**src/rtl/wts_tone_pkg.sv**
```systemverilog
// wts_tone_pkg: shared types and wave-length helper for the wave-table tone generator.
package wts_tone_pkg;
  typedef logic [1:0] wts_len_code_t;
  localparam int unsigned WTS_BASE_LEN = 32;
  function automatic int unsigned wts_last_addr(wts_len_code_t code, int unsigned addr_w);
    int unsigned len;
    int unsigned cap;
    len = WTS_BASE_LEN << code;
    cap = 32'd1 << addr_w;
    return (len < cap ? len : cap) - 1;
  endfunction
endpackage

```
**src/rtl/wts_tone_channel.sv**
```systemverilog
// wts_tone_channel: one tone channel with divider, wave address, one-shot halt and wrap pulse.
module wts_tone_channel
  import wts_tone_pkg::*;
#(
  parameter int FREQ_W = 12,
  parameter int ADDR_W = 7
) (
  input  logic              clk,
  input  logic              nreset,
  input  logic              active,
  input  logic              address_reset,
  input  logic [FREQ_W-1:0] frequency_count,
  input  wts_len_code_t     wave_length,
  input  logic              one_shot,
  output logic [ADDR_W-1:0] wave_address,
  output logic              wrap_pulse,
  output logic              done
);
  logic [FREQ_W-1:0] count;
  logic [ADDR_W-1:0] last;
  assign last = ADDR_W'(wts_last_addr(wave_length, ADDR_W));
  // an address beyond a shrunk length is treated as the last sample
  always_ff @(posedge clk or negedge nreset) begin
    if (!nreset) begin
      count <= '0;
      wave_address <= '0;
      wrap_pulse <= 1'b0;
      done <= 1'b0;
    end else begin
      wrap_pulse <= 1'b0;
      if (active) begin
        if (address_reset) begin
          count <= frequency_count;
          wave_address <= '0;
          done <= 1'b0;
        end else if (!done) begin
          if (count != '0) count <= count - 1'b1;
          else begin
            count <= frequency_count;
            if (wave_address < last) wave_address <= wave_address + 1'b1;
            else begin
              wrap_pulse <= 1'b1;
              if (one_shot) done <= 1'b1;
              else wave_address <= '0;
            end
          end
        end
      end
    end
  end
endmodule

```
**src/rtl/wts_multi_tone_generator.sv**
```systemverilog
// wts_multi_tone_generator: CH_NUM independent wave-table tone channels on flattened register buses.
module wts_multi_tone_generator
  import wts_tone_pkg::*;
#(
  parameter int CH_NUM = 5,
  parameter int FREQ_W = 12,
  parameter int ADDR_W = 7
) (
  input  logic                     nreset,
  input  logic                     clk,
  input  logic                     active,
  input  logic [CH_NUM-1:0]        address_reset,
  input  logic [CH_NUM*FREQ_W-1:0] reg_frequency_count,
  input  logic [CH_NUM*2-1:0]      reg_wave_length,
  input  logic [CH_NUM-1:0]        reg_one_shot,
  output logic [CH_NUM*ADDR_W-1:0] wave_address,
  output logic [CH_NUM-1:0]        wrap_pulse,
  output logic [CH_NUM-1:0]        done
);
  genvar i;
  for (i = 0; i < CH_NUM; i++) begin : g_ch
    wts_tone_channel #(.FREQ_W(FREQ_W), .ADDR_W(ADDR_W)) u_ch (
      .clk            (clk),
      .nreset         (nreset),
      .active         (active),
      .address_reset  (address_reset[i]),
      .frequency_count(reg_frequency_count[i*FREQ_W +: FREQ_W]),
      .wave_length    (wts_len_code_t'(reg_wave_length[i*2 +: 2])),
      .one_shot       (reg_one_shot[i]),
      .wave_address   (wave_address[i*ADDR_W +: ADDR_W]),
      .wrap_pulse     (wrap_pulse[i]),
      .done           (done[i])
    );
  end
endmodule

```
**config.mk**
```make
export PLATFORM = asap7
export DESIGN_NAME = wts_multi_tone_generator
export DESIGN_NICKNAME = d
export VERILOG_FILES = /design/src/rtl/wts_tone_pkg.sv /design/src/rtl/wts_tone_channel.sv /design/src/rtl/wts_multi_tone_generator.sv
export SDC_FILE = /design/constraint.sdc
export NUM_CORES = 1
export LEC_CHECK = 0
export BUFFER_PORTS_ARGS = -buffer_cell BUFx2_ASAP7_75t_R
export CORE_MARGIN = 2.5
export CORE_UTILIZATION = 58
export CORNER = WC
export DETAILED_ROUTE_END_ITERATION = 7
export PLACE_DENSITY = 0.83
export SYNTH_ARGS = -nofsm -noshare
export SYNTH_HDL_FRONTEND = slang
export SYNTH_HIERARCHICAL = 1
export SYNTH_MINIMUM_KEEP_SIZE = 0
export SYNTH_SLANG_ARGS = --single-unit
```
**constraint.sdc**
```tcl
# times in ps, capacitances in fF
create_clock -name clk -period 630 [get_ports clk]
set_clock_uncertainty 5 [all_clocks]
set_input_delay 63 -clock clk [delete_from_list [all_inputs] [get_ports clk]]
set_output_delay 63 -clock clk [all_outputs]
set_load 2 [all_outputs]
```
**asap7_excerpts/config.mk**
```make
# Excerpt of asap7/config.mk
# A value set with ?= is a default, which the design's own settings replace.
export DONT_USE_CELLS          = *x1p*_ASAP7* *xp*_ASAP7*
export DONT_USE_CELLS          += SDF* ICG*
export IO_PLACER_H             ?= M4
export IO_PLACER_V             ?= M5
export MIN_ROUTING_LAYER       ?= M2
export MIN_CLK_ROUTING_LAYER   ?= M4
export MAX_ROUTING_LAYER       ?= M7
```
**asap7_excerpts/tech.lef**
```lef
# Excerpt of asap7/lef/asap7_tech_1x_201209.lef
LAYER M1
  TYPE ROUTING ;
  DIRECTION VERTICAL ;
  PITCH 0.036 ;
  WIDTH 0.018 ;
END M1
LAYER M2
  TYPE ROUTING ;
  DIRECTION HORIZONTAL ;
  WIDTH 0.018 ;
  PITCH 0.045 0.036 ;
END M2
LAYER M3
  TYPE ROUTING ;
  DIRECTION VERTICAL ;
  PITCH 0.036 ;
  WIDTH 0.018 ;
END M3
LAYER M4
  TYPE ROUTING ;
  DIRECTION HORIZONTAL ;
  PITCH 0.048 ;
  WIDTH 0.024 ;
END M4
LAYER M5
  TYPE ROUTING ;
  DIRECTION VERTICAL ;
  PITCH 0.048 ;
  WIDTH 0.024 ;
END M5
LAYER M6
  TYPE ROUTING ;
  DIRECTION HORIZONTAL ;
  PITCH 0.064 ;
  WIDTH 0.032 ;
END M6
LAYER M7
  TYPE ROUTING ;
  DIRECTION VERTICAL ;
  PITCH 0.064 ;
  WIDTH 0.032 ;
  TYPE ROUTING ;
  DIRECTION VERTICAL ;
END M7
# Excerpt of asap7/lef/asap7sc7p5t_28_R_1x_220121a.lef
SITE asap7sc7p5t
  CLASS CORE ;
  SIZE 0.054 BY 0.270 ;
END asap7sc7p5t
```
**asap7_excerpts/setRC.tcl**
```tcl
# Excerpt of asap7/setRC.tcl
# kohm/um and fF/um, for estimates until the routed wires are extracted.
set_layer_rc -layer M2 -resistance 4.62311E-02 -capacitance 1.84542E-01
set_layer_rc -layer M3 -resistance 3.63251E-02 -capacitance 1.53955E-01
set_layer_rc -layer M4 -resistance 2.03083E-02 -capacitance 1.89434E-01
set_layer_rc -layer M5 -resistance 1.93005E-02 -capacitance 1.71593E-01
set_layer_rc -layer M6 -resistance 1.18619E-02 -capacitance 1.76146E-01
set_layer_rc -layer M7 -resistance 1.25311E-02 -capacitance 1.47030E-01
set_wire_rc -signal -resistance 3.23151E-02 -capacitance 1.73323E-01
set_wire_rc -clock -resistance 5.13971E-02 -capacitance 1.44549E-01
```
**asap7_excerpts/cells.lib**
```liberty
/* An excerpt, not the whole library; the values are those that the flow read. Cells: for some kinds
   of gate, the type with the most instances after synthesis of run 1. It also covers part of the
   worst setup path after synthesis of run 1. Some of that path's arcs have their delay table, in
   full. Where several tables fit an arc's edges, the slowest sets its delay; tables that set no
   delay on this path are left out. All files have the units and conditions of the first. Other
   cells, attributes and tables are omitted. */
/* asap7/lib/NLDM/asap7sc7p5t_AO_RVT_SS_nldm_211120.lib.gz */
library (asap7sc7p5t_AO_RVT_SS_nldm_211120) {
  delay_model : table_lookup;
  capacitive_load_unit (1,ff);
  leakage_power_unit : "1pW";
  time_unit : "1ps";
  voltage_unit : "1V";
  nom_temperature : 100;
  nom_voltage : 0.63;
  operating_conditions (PVT_0P63V_100C) {
    process : 1;
    temperature : 100;
    voltage : 0.63;
  }
  cell (AO21x1_ASAP7_75t_R) {
    area : 0.08748;
    leakage_power () {
      value : 1595.57;
    }
    pin (Y) {
      direction : output;
      function : "(A1 * A2) + (B)";
    }
    pin (A1) {
      direction : input;
      capacitance : 0.514506;
    }
    pin (A2) {
      direction : input;
      capacitance : 0.528252;
    }
    pin (B) {
      direction : input;
      capacitance : 0.529141;
    }
  }
}
/* asap7/lib/NLDM/asap7sc7p5t_INVBUF_RVT_SS_nldm_220122.lib.gz */
library (asap7sc7p5t_INVBUF_RVT_SS_nldm_211120) {
  lu_table_template (delay_template_7x7_x1) {
    variable_1 : input_net_transition;
    variable_2 : total_output_net_capacitance;
  }
  cell (BUFx3_ASAP7_75t_R) {
    area : 0.08748;
    pin (Y) {
      direction : output;
      function : "A";
      timing () {
        related_pin : "A";
        timing_sense : positive_unate;
        timing_type : combinational;
        cell_rise (delay_template_7x7_x1) {
          index_1 ("5, 10, 20, 40, 80, 160, 320");
          index_2 ("1.44, 2.88, 5.76, 11.52, 23.04, 46.08, 92.16");
          values ( \
            "21.6123, 25.3873, 32.0785, 44.7256, 69.5331, 118.873, 217.384", \
            "23.3848, 27.1437, 33.8478, 46.5008, 71.3093, 120.657, 219.173", \
            "27.1431, 30.8771, 37.5719, 50.2205, 75.0318, 124.384, 222.905", \
            "33.8486, 37.6256, 44.2903, 56.9299, 81.7746, 131.14, 229.669", \
            "43.5504, 47.4832, 54.324, 67.0602, 91.8163, 141.166, 239.709", \
            "57.0291, 61.3566, 68.4197, 81.1013, 105.991, 155.123, 253.688", \
            "75.1665, 80.082, 87.7301, 100.672, 125.284, 174.562, 273.628" \
          );
        }
      }
    }
    pin (A) {
      direction : input;
      capacitance : 0.587707;
    }
  }
  cell (INVx1_ASAP7_75t_R) {
    area : 0.04374;
    leakage_power () {
      value : 707.158;
    }
    pin (Y) {
      direction : output;
      function : "!A";
    }
    pin (A) {
      direction : input;
      capacitance : 0.578766;
    }
  }
}
/* asap7/lib/NLDM/asap7sc7p5t_OA_RVT_SS_nldm_211120.lib.gz */
library (asap7sc7p5t_OA_RVT_SS_nldm_211120) {
  lu_table_template (delay_template_7x7_x1) {
    variable_1 : input_net_transition;
    variable_2 : total_output_net_capacitance;
  }
  cell (OA21x2_ASAP7_75t_R) {
    area : 0.10206;
    leakage_power () {
      value : 2495.68;
    }
    pin (Y) {
      direction : output;
      function : "(A1 * B) + (A2 * B)";
      timing () {
        related_pin : "B";
        timing_sense : positive_unate;
        timing_type : combinational;
        when : "(A1 * !A2)";
        cell_rise (delay_template_7x7_x1) {
          index_1 ("5, 10, 20, 40, 80, 160, 320");
          index_2 ("1.44, 2.88, 5.76, 11.52, 23.04, 46.08, 92.16");
          values ( \
            "31.3748, 37.1879, 47.3201, 66.2706, 103.404, 177.302, 324.842", \
            "32.7354, 38.5181, 48.6489, 67.6206, 104.745, 178.646, 326.18", \
            "35.238, 41.0318, 51.1656, 70.1338, 107.277, 181.18, 328.713", \
            "40.1875, 45.9779, 56.11, 75.0625, 112.223, 186.125, 333.661", \
            "48.4416, 54.4008, 64.7197, 83.7389, 120.904, 194.813, 342.381", \
            "60.4605, 66.692, 77.1917, 96.3661, 133.995, 207.638, 355.171", \
            "77.876, 84.6309, 95.6108, 115.022, 152.373, 226.569, 374.313" \
          );
        }
      }
    }
    pin (A1) {
      direction : input;
      capacitance : 0.513005;
    }
    pin (A2) {
      direction : input;
      capacitance : 0.542924;
    }
    pin (B) {
      direction : input;
      capacitance : 0.531608;
    }
  }
}
/* asap7/lib/NLDM/asap7sc7p5t_SEQ_RVT_SS_nldm_220123.lib */
library (asap7sc7p5t_SEQ_RVT_SS_nldm_220123) {
  cell (DFFASRHQNx1_ASAP7_75t_R) {
    area : 0.37908;
    leakage_power () {
      value : 4004.39;
    }
    pin (QN) {
      direction : output;
      function : "IQN";
    }
    pin (CLK) {
      direction : input;
      capacitance : 0.433982;
    }
    pin (D) {
      direction : input;
      capacitance : 0.527811;
    }
    pin (RESETN) {
      direction : input;
      capacitance : 0.704025;
    }
    pin (SETN) {
      direction : input;
      capacitance : 1.02641;
    }
    ff (IQN,IQNN) {
      clear : "!SETN";
      clocked_on : "CLK";
      next_state : "!D";
      preset : "!RESETN";
    }
  }
}
```
Use of the excerpt's cells after synthesis of run 1
- instances and area (cell type ; number ; total area (µm²)):
    DFFASRHQNx1 ; 105 ; 39.803
    INVx1 ; 104 ; 4.549
    OA21x2 ; 63 ; 6.430
    AO21x1 ; 61 ; 5.336
    BUFx3 ; 4 ; 0.350
    types not in the excerpt (30) ; 407 ; 44.382
    total ; 744 ; 100.850

Worst setup path after synthesis of run 1, arc by arc
Ideal clock, no wire load.
- path type: flip-flop to flip-flop
- clock arrival at the launching flip-flop: 0.0 ps
- arcs (cell type ; pins ; transitions ; slew at the input (ps) ; output load (fF) ; cell delay (ps)):
    DFFASRHQNx1 ; CLK->QN ; rise->rise ; 0.0 ; 3.74 ; 101.8
    AND4x2 ; B->Y ; rise->rise ; 73.7 ; 4.10 ; 78.7
    AND4x1 ; B->Y ; rise->rise ; 45.9 ; 1.61 ; 58.3
    BUFx6f ; A->Y ; rise->rise ; 35.5 ; 6.28 ; 35.6
    OA21x2 ; A2->Y ; rise->rise ; 21.6 ; 4.04 ; 44.7
    OA21x2 ; B->Y ; rise->rise ; 37.0 ; 0.93 ; 37.4
    AO32x1 ; A1->Y ; rise->rise ; 16.4 ; 0.59 ; 34.7
    BUFx3 ; A->Y ; rise->rise ; 20.6 ; 0.53 ; 25.0
- arrival: 416.2 ps
- data required time: 592.0 ps
- path slack: 175.8 ps

==> impl_summary.log, run 1 <==
[metrics] internal power: 205 uW
[metrics] M4 wire length: 278 um
[metrics] signal arrival time at the worst endpoint: 630 ps
[metrics] transition time of the tightest slew-check pin: 229 ps
[metrics] horizontal die dimension: 18.2 um
[metrics] routability cong.: 0.575
[metrics] number of primary I/O pins: 128
[metrics] first-pass GRT wire length: 3590 um
[metrics] average routed wire per standard cell: 2.14 um
[metrics] average size of a mapped cell: 0.136 um2
[metrics] ranking of synthesized cells by area: DFFASRHQNx1_ASAP7_75t_R (39%), OA21x2_ASAP7_75t_R (6.4%), AO21x1_ASAP7_75t_R (5.3%), AND3x1_ASAP7_75t_R (4.5%), INVx1_ASAP7_75t_R (4.5%)
[metrics] number of warnings reported in the yosys synthesis log: 37
[metrics] RSZ-0062 raised after global routing: false
[metrics] portion of total power attributed to sequential cells: 47.0%
[metrics] Period minus WS final: 541 ps
[metrics] number of DRC violations after detailed routing: 0
[metrics] maximum operating frequency: 1850 MHz
[metrics] Slew Viols, Final: 0
[metrics] total wire length: 2280 um
[metrics] area after detailed placement: 114 um2
[metrics] final HPWL from detailed placement: 1690 um
[metrics] antenna diode instance count: 0
[metrics] Sum Neg Setup Slack: 0 ps
[metrics] H-tree levels: 3
[metrics] clock transition at the registers of the reported paths: 42 ps
[metrics] post-route cell area: 117 um2
[metrics] number of nets in the finished design: 1,046
[metrics] effective utilization at floorplan: 59.3%
[metrics] drt pass-1 iters: 4
[metrics] status: finished clean
[metrics] fraction of registers with async set/reset: 100%
[metrics] sequential share of the synthesized area: 39.5%
[metrics] DRC marker count from the first detailed-route iteration: 257
[metrics] number of cells traversed by the worst register-to-register path: 5
[metrics] commonest non-fill, non-tap cells in the layout: BUFx2_ASAP7_75t_R (152), DFFASRHQNx1_ASAP7_75t_R (105), TIEHIx1_ASAP7_75t_R (105)
[metrics] tightest hold margin: 2.79 ps
[metrics] Buffers on Ports: 127
[metrics] kind of start point of the critical path: register
[metrics] detailed-routing wirelength on M2: 800 um
[metrics] clock insertion delay at the later pin of the skew report: 97 ps
[metrics] cell row count: 48
[metrics] Fill cells: 916
[metrics] Cell variety after synth: 35
[metrics] Critical Setup Path Class: reg -> reg
[metrics] final-report hold violation count: 0
[metrics] Total Routing Usage GR: 8.16%
[metrics] Post-CTS Setup Bufs: 0
[metrics] cell area power density: 2730 nW/um2
[metrics] Net Sw Power: 113 uW
[metrics] Die Y-Extent: 18.2 um
[metrics] endpoints failing setup: 0
[metrics] Post-DRT Antenna Nets: 0
[metrics] number of clock sinks: 105
[metrics] Synth Register Bits: 105
[metrics] footprint of the flip-flops and latches: 39.8 um2
[metrics] Static Leakage: 1120 nW
[metrics] nature of the critical path endpoint: register
[metrics] Area Growth Syn to Fin: 16.4%
[metrics] final cycle utilization of the critical path: 85.9%
[metrics] portion of total power attributed to the clock network: 25.3%
[metrics] most common cell after layout, fill and taps aside: BUFx2_ASAP7_75t_R
[metrics] Post-Synthesis Cells: 744
[metrics] root buffer cell: BUFx4_ASAP7_75t_R
[metrics] number of global-route vias before repair: 7,313
[metrics] area of the multi-input gates: 52.9 um2
[metrics] clock buffer count from CTS: 9
[metrics] area share of the largest cell type after synthesis: 39.5%
[metrics] tightest slew margin relative to the limit: 28.6%
[metrics] Syn Std Cell Area: 101 um2
[metrics] switching part of the total: 35.5%
[metrics] required arrival time at the worst endpoint: 719 ps
[metrics] pin count of the biggest net entering global routing: 57
[metrics] WL M3: 1070 um
[metrics] GR Overflow Total: 0
[metrics] power share of the combinational group: 27.7%
[metrics] share of cells above drive strength 1: 30.3%
[metrics] Tightest Hold Check Type: in -> async
[metrics] detailed-route via count: 8,228
[metrics] clock tree from TritonCTS: built
[metrics] average vias per placed instance: 7.74
[metrics] CORE AREA: 170 um2
[metrics] prevailing post-synth register cell: DFFASRHQNx1_ASAP7_75t_R
[metrics] number of max-cap violations: 0
[metrics] Worst VDD drop: 1.50 mV
[metrics] number of buffers on the longest clock path: 2
[metrics] Die Area: 331 um2
[metrics] maximum fanout along the worst path: 11
[metrics] cell accounting for the most synthesized area: DFFASRHQNx1_ASAP7_75t_R
==> registers in the layout (all words and copies together) (netlist names) <==
name                    flops
g_ch.u_ch/wave_address     35
g_ch.u_ch/done              5
g_ch.u_ch/count            60
g_ch.u_ch/wrap_pulse        5
==> area by class of cell <==
type                    count  area share (%)
clock buffers              13            1.23
clock inverters             2           0.124
inverters                 104            3.88
multi-input cells         486            45.0
flip-flops and latches    105            33.9
well taps                  96            2.38
tie cells                 105            3.91
repair buffers            152            9.53
==> power by group through the flow <==
stage	sequential (mW)	clock, mW	combinational [mW]
6_report	0.150	0.0811	0.0887
5_1_grt	0.152	0.0872	0.0935
4_1_cts	0.150	0.0829	0.0883
3_5_place_dp	0.153	0	0.0861
3_3_place_gp	0.153	0	0.0851
2_1_floorplan	0.150	0	0.0721
==> logic make-up (layout without fill, tap and decap cells) <==
logic type / Yosys count / after routing / share of synthesized area (%)
AO/OA/AOI/OAI: 270 / 270 / 31.9
AND/OR/NAND/NOR: 212 / 212 / 20.0
buffers and inverters: 148 / 271 / 7.89
flip-flops: 105 / 105 / 39.5
other: 5 / 105 / 0.217
adder cells (fa/ha/maj): 4 / 4 / 0.520
==> critical path: stages (launching register included) <==
cell and delay [ps]:
DFFASRHQNx1_ASAP7_75t_R 119, AND4x2_ASAP7_75t_R 83, AND4x1_ASAP7_75t_R 106, NOR2x1_ASAP7_75t_R 104
OR3x1_ASAP7_75t_R 62, OA211x2_ASAP7_75t_R 56
==> Yosys cell counts (22+ instances only) <==
library cell and number:
OA21x2_ASAP7_75t_R 63, AND3x1_ASAP7_75t_R 52, OAI22x1_ASAP7_75t_R 24, INVx1_ASAP7_75t_R 104, AO221x1_ASAP7_75t_R 26, OR3x1_ASAP7_75t_R 30
AO21x1_ASAP7_75t_R 61, NAND2x1_ASAP7_75t_R 35, AND5x1_ASAP7_75t_R 22, OA211x2_ASAP7_75t_R 24, DFFASRHQNx1_ASAP7_75t_R 105, BUFx2_ASAP7_75t_R 38
==> per-layer routing <==
layer,GRT usage (%),vias to the layer above,share of wire (%)
M4,3.35,92,12
M2,18.5,4493,35
M6,0,0,0
M5,2.75,0,5.7
M3,15.4,569,47
M1,-,3074,-
M7,0,-,0
==> through the flow <==
stage                     util (%)  std cells  worst slack [ps]  power, mW
after global placement        67.1       1024               108      0.238
after CTS                     69.0       1063              93.7      0.321
after detailed placement      67.1       1024              97.4      0.239
after floorplan                  -        844               176      0.223
final                         69.0       1063              89.0      0.320
after global routing          69.0       1063              70.8      0.332
==> path summary, 6_finish.rpt <==
kind	from	endpoint	slack [ps]
setup / recovery	g_ch[4].u_ch/count[1]	g_ch[4].u_ch/count[0]	89
hold / removal	nreset	g_ch[2].u_ch/wave_address[4]	3
setup reg to reg	g_ch[4].u_ch/count[1]	g_ch[4].u_ch/count[0]	89
hold reg to reg	g_ch[4].u_ch/count[8]	g_ch[4].u_ch/count[8]	85
max in group asynchronous	nreset	g_ch[3].u_ch/done	450
min in group clk	reg_frequency_count[37]	g_ch[3].u_ch/count[1]	9
==> timing repair <==
action                                 4_1_cts  5_1_grt
endpoints found under the hold margin       63        0
hold buffers                                24        0
setup endpoints to repair                    0        0
gates resized for setup                      0        0
(Power assumes the default switching activity.)
==> run 2: changes to the inputs <==
--- a/config.mk
+++ b/config.mk
@@ -7,10 +7,10 @@
 export LEC_CHECK = 0
 export BUFFER_PORTS_ARGS = -buffer_cell BUFx2_ASAP7_75t_R
 export CORE_MARGIN = 2.5
-export CORE_UTILIZATION = 58
+export CORE_UTILIZATION = 50
 export CORNER = WC
 export DETAILED_ROUTE_END_ITERATION = 7
-export PLACE_DENSITY = 0.83
+export PLACE_DENSITY = 0.73
 export SYNTH_ARGS = -nofsm -noshare
 export SYNTH_HDL_FRONTEND = slang
 export SYNTH_HIERARCHICAL = 1
==> run 2 against run 1 <==
Final cell count increased by 1.3%. Largest power group unchanged. Sequential share of layout area decreased by 0.27 points. First-iteration DRC count increased by 6.2%.
==> impl_summary.log, run 2 (synthesis results as in run 1) <==
[metrics] number of max-cap violations: 0 (unchanged)
[metrics] clock buffer count from CTS: 9 (unchanged)
[metrics] maximum fanout along the worst path: 11 (unchanged)
[metrics] Fill cells: 1,124 (+23%)
[metrics] pin count of the biggest net entering global routing: 63 (+11%)
[metrics] Total Routing Usage GR: 7.51% (-0.66 points)
[metrics] kind of start point of the critical path: register
[metrics] H-tree levels: 3 (unchanged)
[metrics] Critical Setup Path Class: reg -> reg
[metrics] required arrival time at the worst endpoint: 718 ps (-2 ps)
[metrics] clock transition at the registers of the reported paths: 49 ps (+7 ps)
[metrics] worst-path cell chain: AND4x2 -> AND4x1 -> NOR2x1 -> OR3x1 -> OA211x2
[metrics] first-pass GRT wire length: 3660 um (+1.9%)
[metrics] drt pass-1 iters: 4 (unchanged)
[metrics] GR Overflow Total: 0 (unchanged)
[metrics] tightest slew margin relative to the limit: 21.3% (-7.3 points)
[metrics] Die Area: 369 um2 (+11%)
[metrics] endpoints failing setup: 0 (unchanged)
[metrics] most common cell after layout, fill and taps aside: BUFx2_ASAP7_75t_R
[metrics] root buffer cell: BUFx4_ASAP7_75t_R
[metrics] Post-DRT Antenna Nets: 0 (unchanged)
[metrics] cell area power density: 2800 nW/um2 (+2.6%)
[metrics] crit path buf inv count: 0 (unchanged)
[metrics] average vias per placed instance: 7.61 (-1.7%)
[metrics] clock tree from TritonCTS: built
[metrics] Static Leakage: 1140 nW (+1.1%)
[metrics] Post-CTS Setup Bufs: 0 (unchanged)
[metrics] Area Growth Syn to Fin: 17.3%
[metrics] flip-flop count of the largest register after layout: 60 (unchanged)
[metrics] Most flops, register: g_ch.u_ch/count
[metrics] Top Family by Delay on Critical Path: simple AND/OR/NAND/NOR gates
[metrics] area of the multi-input gates: 52.9 um2 (unchanged)
[metrics] final-report hold violation count: 0 (unchanged)
[metrics] status: finished clean
[metrics] maximum operating frequency: 1840 MHz (-0.48%)
[metrics] Slowest-stage cell, CP: DFFASRHQNx1_ASAP7_75t_R
[metrics] DRC marker count from the first detailed-route iteration: 273 (+6.2%)
[metrics] clock insertion delay at the later pin of the skew report: 100 ps (+2 ps)
[metrics] number of clock sinks: 105 (unchanged)
[metrics] number of global-route vias before repair: 7,153 (-2.2%)
[metrics] number of buffers on the longest clock path: 2 (unchanged)
[metrics] CORE AREA: 195 um2 (+15%)
[metrics] Die Y-Extent: 19.2 um (+5.6%)
[metrics] effective utilization at floorplan: 51.8% (-7.5 points)
[metrics] average routed wire per standard cell: 2.19 um (+2.3%)
[metrics] detailed-route via count: 8,192 (-0.44%)
[metrics] Tightest Hold Check Type: in -> reg
[metrics] share of cells above drive strength 1: 30.9% (+0.57 points)
[metrics] final cycle utilization of the critical path: 86.3% (+0.41 points)
[metrics] signal arrival time at the worst endpoint: 631 ps (about the same)
[metrics] Slew Viols, Final: 0 (unchanged)
[metrics] final HPWL from detailed placement: 1750 um (+3.1%)
[metrics] cell row count: 51 (+6.3%)
[metrics] Worst VDD drop: 1.39 mV (-7.4%)
[metrics] horizontal die dimension: 19.2 um (+5.6%)
[metrics] CP max stage delay: 122 ps (+3 ps)
[metrics] footprint of the flip-flops and latches: 39.8 um2 (unchanged)
[metrics] overall power: 331 uW (+3.4%)
[metrics] Period minus WS final: 544 ps (+2.60 ps)
[metrics] Sum Neg Setup Slack: 0 ps (unchanged)
[metrics] RSZ-0062 raised after global routing: false
[metrics] antenna diode instance count: 0 (unchanged)
[metrics] commonest non-fill, non-tap cells in the layout: BUFx2_ASAP7_75t_R (156), DFFASRHQNx1_ASAP7_75t_R (105), TIEHIx1_ASAP7_75t_R (105)
[metrics] routability cong.: 0.570 (-0.94%)
[metrics] number of primary I/O pins: 128 (unchanged)
[metrics] top flop regs: g_ch.u_ch/count x60, g_ch.u_ch/wave_address x35
[metrics] total wire length: 2360 um (+3.6%)
[metrics] number of DRC violations after detailed routing: 0 (unchanged)
[metrics] number of nets in the finished design: 1,053 (+0.67%)
[metrics] nature of the critical path endpoint: register
[metrics] transition time of the tightest slew-check pin: 252 ps (+23.3 ps)
[metrics] Buffers on Ports: 127 (unchanged)
[run 2: cell types whose count changed in the layout (fill, tap and decap cells not counted)]
cell / previous run / this run
BUFx2_ASAP7_75t_R: 152 / 156
BUFx3_ASAP7_75t_R: 0 / 2
BUFx8_ASAP7_75t_R: 1 / 3
INVx4_ASAP7_75t_R: 0 / 2
BUFx6f_ASAP7_75t_R: 1 / 0
INVx3_ASAP7_75t_R: 2 / 1
[run 2: cell type report]
type | instances | area share [%]
Timing Repair Buffer | 159 | 9.84
Inverter | 104 | 3.84
Sequential cell | 105 | 33.6
Tie cell | 105 | 3.88
Clock inverter | 3 | 0.209
Multi-Input combinational cell | 486 | 44.7
Tap cell | 102 | 2.51
Clock buffer | 13 | 1.39
[run 2: per-layer routing]
metal / vias to the layer above / track usage [%] / wire [um]
M1: 3089 / - / -
M2: 4530 / 17.0 / 882
M3: 495 / 13.9 / 1100
M4: 78 / 3.22 / 253
M5: 0 / 2.75 / 126
M6: 0 / 0 / 0
M7: - / 0 / 0
[run 2: through the flow]
stage	std cells	worst slack (ps)	instance area [um2]	utilization (%)	hold WS [ps]
global placement	1032	107	114	58.7	85.4
finish	1077	86.4	118	60.7	9.17
CTS	1073	92.3	118	60.6	0.852
global route	1077	68.4	118	60.7	2.29
detailed placement	1032	102	114	58.7	85.4
floorplan	844	176	105	-	29.8
[run 2: path summary, 6_finish.rpt]
check	cells past startpoint	endpoint	slack [ps]	startpoint
max	5	g_ch[4].u_ch/count[0]	86	g_ch[4].u_ch/count[1]
min	4	g_ch[0].u_ch/count[6]	9	reg_frequency_count[6]
max reg2reg	5	g_ch[4].u_ch/count[0]	86	g_ch[4].u_ch/count[1]
min reg2reg	1	g_ch[4].u_ch/count[8]	85	g_ch[4].u_ch/count[8]
max in group asynchronous	3	g_ch[0].u_ch/wave_address[3]	415	nreset
min in group asynchronous	2	g_ch[2].u_ch/wave_address[4]	13	nreset
[run 2: timing repair]
item,CTS,global route
resized for setup,0,0
hold buffers,25,4
hold endpoints to repair,26,4
[run 2: report_power, final]
group | internal [mW] | switching [mW]
combinational | 0.0422 | 0.0458
sequential | 0.130 | 0.0198
clock | 0.0398 | 0.0518
total | 0.212 | 0.117
[run 2: worst reg2reg max path, stage delays in order, from the launching register on]
cell	delay, ps
DFFASRHQNx1_ASAP7_75t_R	122
AND4x2_ASAP7_75t_R	84
AND4x1_ASAP7_75t_R	105
NOR2x1_ASAP7_75t_R	102
OR3x1_ASAP7_75t_R	63
OA211x2_ASAP7_75t_R	57
==> run 3: changes to the inputs <==
==> constraint.sdc (replaced) <==
# times in ps, capacitances in fF
create_clock -name clk -period 630 [get_ports clk]
set_clock_uncertainty 5 [all_clocks]
set_input_delay 126 -clock clk [delete_from_list [all_inputs] [get_ports clk]]
set_output_delay 126 -clock clk [all_outputs]
set_load 2 [all_outputs]
==> run 3 against run 2 <==
Cell area is 1.7% lower. Non-clock buffer count is 28 lower. Combinational power is 2.4% lower. Critical endpoint unchanged. Core utilization is 1.0 points lower. Largest power group unchanged.
==> impl_summary.log, run 3 (synthesis results as in run 1) <==
[metrics] status: finished clean
[metrics] number of buffers on the longest clock path: 2 (unchanged)
[metrics] Post-DRT Antenna Nets: 0 (unchanged)
[metrics] Sum Neg Setup Slack: 0 ps (unchanged)
[metrics] average vias per placed instance: 7.78 (+2.2%)
[metrics] kind of start point of the critical path: register
[metrics] horizontal die dimension: 19.2 um (unchanged)
[metrics] # hold bufs at CTS: 0 (-100%)
[metrics] GR Overflow Total: 0 (unchanged)
[metrics] DRC marker count from the first detailed-route iteration: 275 (+0.73%)
[metrics] commonest non-fill, non-tap cells in the layout: BUFx2_ASAP7_75t_R (129), DFFASRHQNx1_ASAP7_75t_R (105), TIEHIx1_ASAP7_75t_R (105)
[metrics] Critical Setup Path Class: reg -> reg
[metrics] detailed-route via count: 8,157 (-0.43%)
[metrics] Static Leakage: 1110 nW (-2.6%)
[metrics] Die Y-Extent: 19.2 um (unchanged)
[metrics] RSZ-0062 raised after global routing: false
[metrics] antenna diode instance count: 0 (unchanged)
[metrics] Fill cells: 1,145 (+1.9%)
[metrics] share of cells above drive strength 1: 28.8% (-2.0 points)
[metrics] root buffer cell: BUFx4_ASAP7_75t_R
[metrics] top flop regs: g_ch.u_ch/count x60, g_ch.u_ch/wave_address x35
[metrics] first-pass GRT wire length: 3590 um (-1.9%)
[metrics] maximum fanout along the worst path: 11 (unchanged)
[metrics] required arrival time at the worst endpoint: 720 ps (+2 ps)
[metrics] Total Routing Usage GR: 7.32% (-0.19 points)
[metrics] transition time of the tightest slew-check pin: 204 ps (-48.2 ps)
[metrics] flip-flop count of the largest register after layout: 60 (unchanged)
[metrics] effective utilization at floorplan: 51.8% (unchanged)
[metrics] Most flops, register: g_ch.u_ch/count
[metrics] clock transition at the registers of the reported paths: 53 ps (+4 ps)
[metrics] cell area power density: 2780 nW/um2 (-0.61%)
[metrics] endpoints failing setup: 0 (unchanged)
[metrics] most common cell after layout, fill and taps aside: BUFx2_ASAP7_75t_R
[metrics] crit path launch: g_ch[4].u_ch/count[1]
[metrics] cell row count: 51 (unchanged)
[metrics] number of max-cap violations: 0 (unchanged)
[metrics] total wire length: 2310 um (-2.2%)
[metrics] Crit Reg-Reg Endpoint: g_ch[4].u_ch/count[0]
[metrics] Worst VDD drop: 1.11 mV (-20%)
[metrics] area of the multi-input gates: 52.9 um2 (unchanged)
[metrics] Slew Viols, Final: 0 (unchanged)
[metrics] maximum operating frequency: 1860 MHz (+1.2%)
[metrics] R2R setup slack: 93 ps (+6 ps)
[metrics] clock tree from TritonCTS: built
[metrics] number of DRC violations after detailed routing: 0 (unchanged)
[metrics] Buffers on Ports: 127 (unchanged)
[metrics] number of global-route vias before repair: 7,133 (-0.28%)
[metrics] final-report hold violation count: 0 (unchanged)
[metrics] H-tree levels: 3 (unchanged)
[metrics] tightest slew margin relative to the limit: 36.4% (+15 points)
[metrics] number of primary I/O pins: 128 (unchanged)
[metrics] clock buffer count from CTS: 9 (unchanged)
[metrics] Area Growth Syn to Fin: 15.4%
[metrics] number of cells traversed by the worst register-to-register path: 5 (unchanged)
[metrics] nature of the critical path endpoint: register
[metrics] pin count of the biggest net entering global routing: 51 (-19%)
[metrics] footprint of the flip-flops and latches: 39.8 um2 (unchanged)
[metrics] Die Area: 369 um2 (unchanged)
[metrics] CORE AREA: 195 um2 (unchanged)
[metrics] Post-CTS Setup Bufs: 0 (unchanged)
[metrics] clock insertion delay at the later pin of the skew report: 101 ps (about the same)
[metrics] end point of the critical path: g_ch[4].u_ch/count[0]
[metrics] Tightest Hold Check Type: in -> reg
[metrics] Period minus WS final: 537 ps (-6.25 ps)
[metrics] average routed wire per standard cell: 2.20 um (+0.41%)
[metrics] final HPWL from detailed placement: 1730 um (-1.1%)
[metrics] final cycle utilization of the critical path: 85.3% (-0.99 points)
[metrics] signal arrival time at the worst endpoint: 627 ps (-4 ps)
[metrics] PostCTS Resize Cnt: 0 (unchanged)
[metrics] number of clock sinks: 105 (unchanged)
[metrics] tightest hold margin: 40.3 ps (+31.1 ps)
[metrics] launch point of the worst reg-to-reg path: g_ch[4].u_ch/count[1]
[metrics] drt pass-1 iters: 4 (unchanged)
[metrics] source of the worst hold timing path: reg_frequency_count[15]
[metrics] routability cong.: 0.580 (+1.7%)
[metrics] number of nets in the finished design: 1,025 (-2.7%)
[run 3: cell types whose count changed in the layout (fill, tap and decap cells not counted), sizes merged]
| cell | delta |
|---|---|
| CKINVDC | +1 |
| BUF | -31 |
| INV | +2 |
[run 3: worst min-delay path by stage]
stage / endpoint / depth (start not counted) / slack (ps)
floorplan: g_ch[4].u_ch/count[8] / 1 / 80
global placement: g_ch[4].u_ch/count[8] / 1 / 85
detailed placement: g_ch[4].u_ch/count[6] / 1 / 85
CTS: g_ch[1].u_ch/count[3] / 3 / 37
global route: g_ch[1].u_ch/count[3] / 3 / 34
finish: g_ch[1].u_ch/count[3] / 3 / 40
[run 3: report_power, final]
part / total [mW] / switching, mW / internal, mW
clock network: 0.0864 / 0.0559 / 0.0305
registers: 0.150 / 0.0196 / 0.130
logic: 0.0868 / 0.0454 / 0.0406
[run 3: layout make-up]
cell class	count	area share [%]
inverters	104	3.91
flip-flops and latches	105	34.2
repair buffers	131	8.29
clock inverters	6	0.689
well taps	102	2.56
tie cells	105	3.95
clock buffers	10	0.965
multi-input cells	486	45.4
[run 3: metal layers]
metal  track usage (%)  vias to the layer above  routed length (um)
M7                   0                        -                   0
M6                   0                        0                   0
M5                2.89                        0                 133
M4                2.88                       83                 272
M3                13.4                      527                1060
M2                16.9                     4514                 845
M1                   -                     3033                   -
[run 3: metrics by stage]
stage               util, %  setup WS [ps]  std cells  power [mW]  instance area, um2
floorplan                 -            176        844       0.223                 105
global placement       58.7            108       1033       0.239                 114
detailed placement     58.7            102       1033       0.240                 114
CTS                    59.7           96.7       1049       0.324                 116
global route           59.7           75.8       1049       0.335                 116
finish                 59.7           92.6       1049       0.323                 116
[run 3: worst max-delay path, cell delays in order, from the launching register on]
cell                     delay [ps]
DFFASRHQNx1_ASAP7_75t_R         123
AND4x2_ASAP7_75t_R               84
AND4x1_ASAP7_75t_R              104
NOR2x1_ASAP7_75t_R              100
OR3x1_ASAP7_75t_R                62
OA211x2_ASAP7_75t_R              57
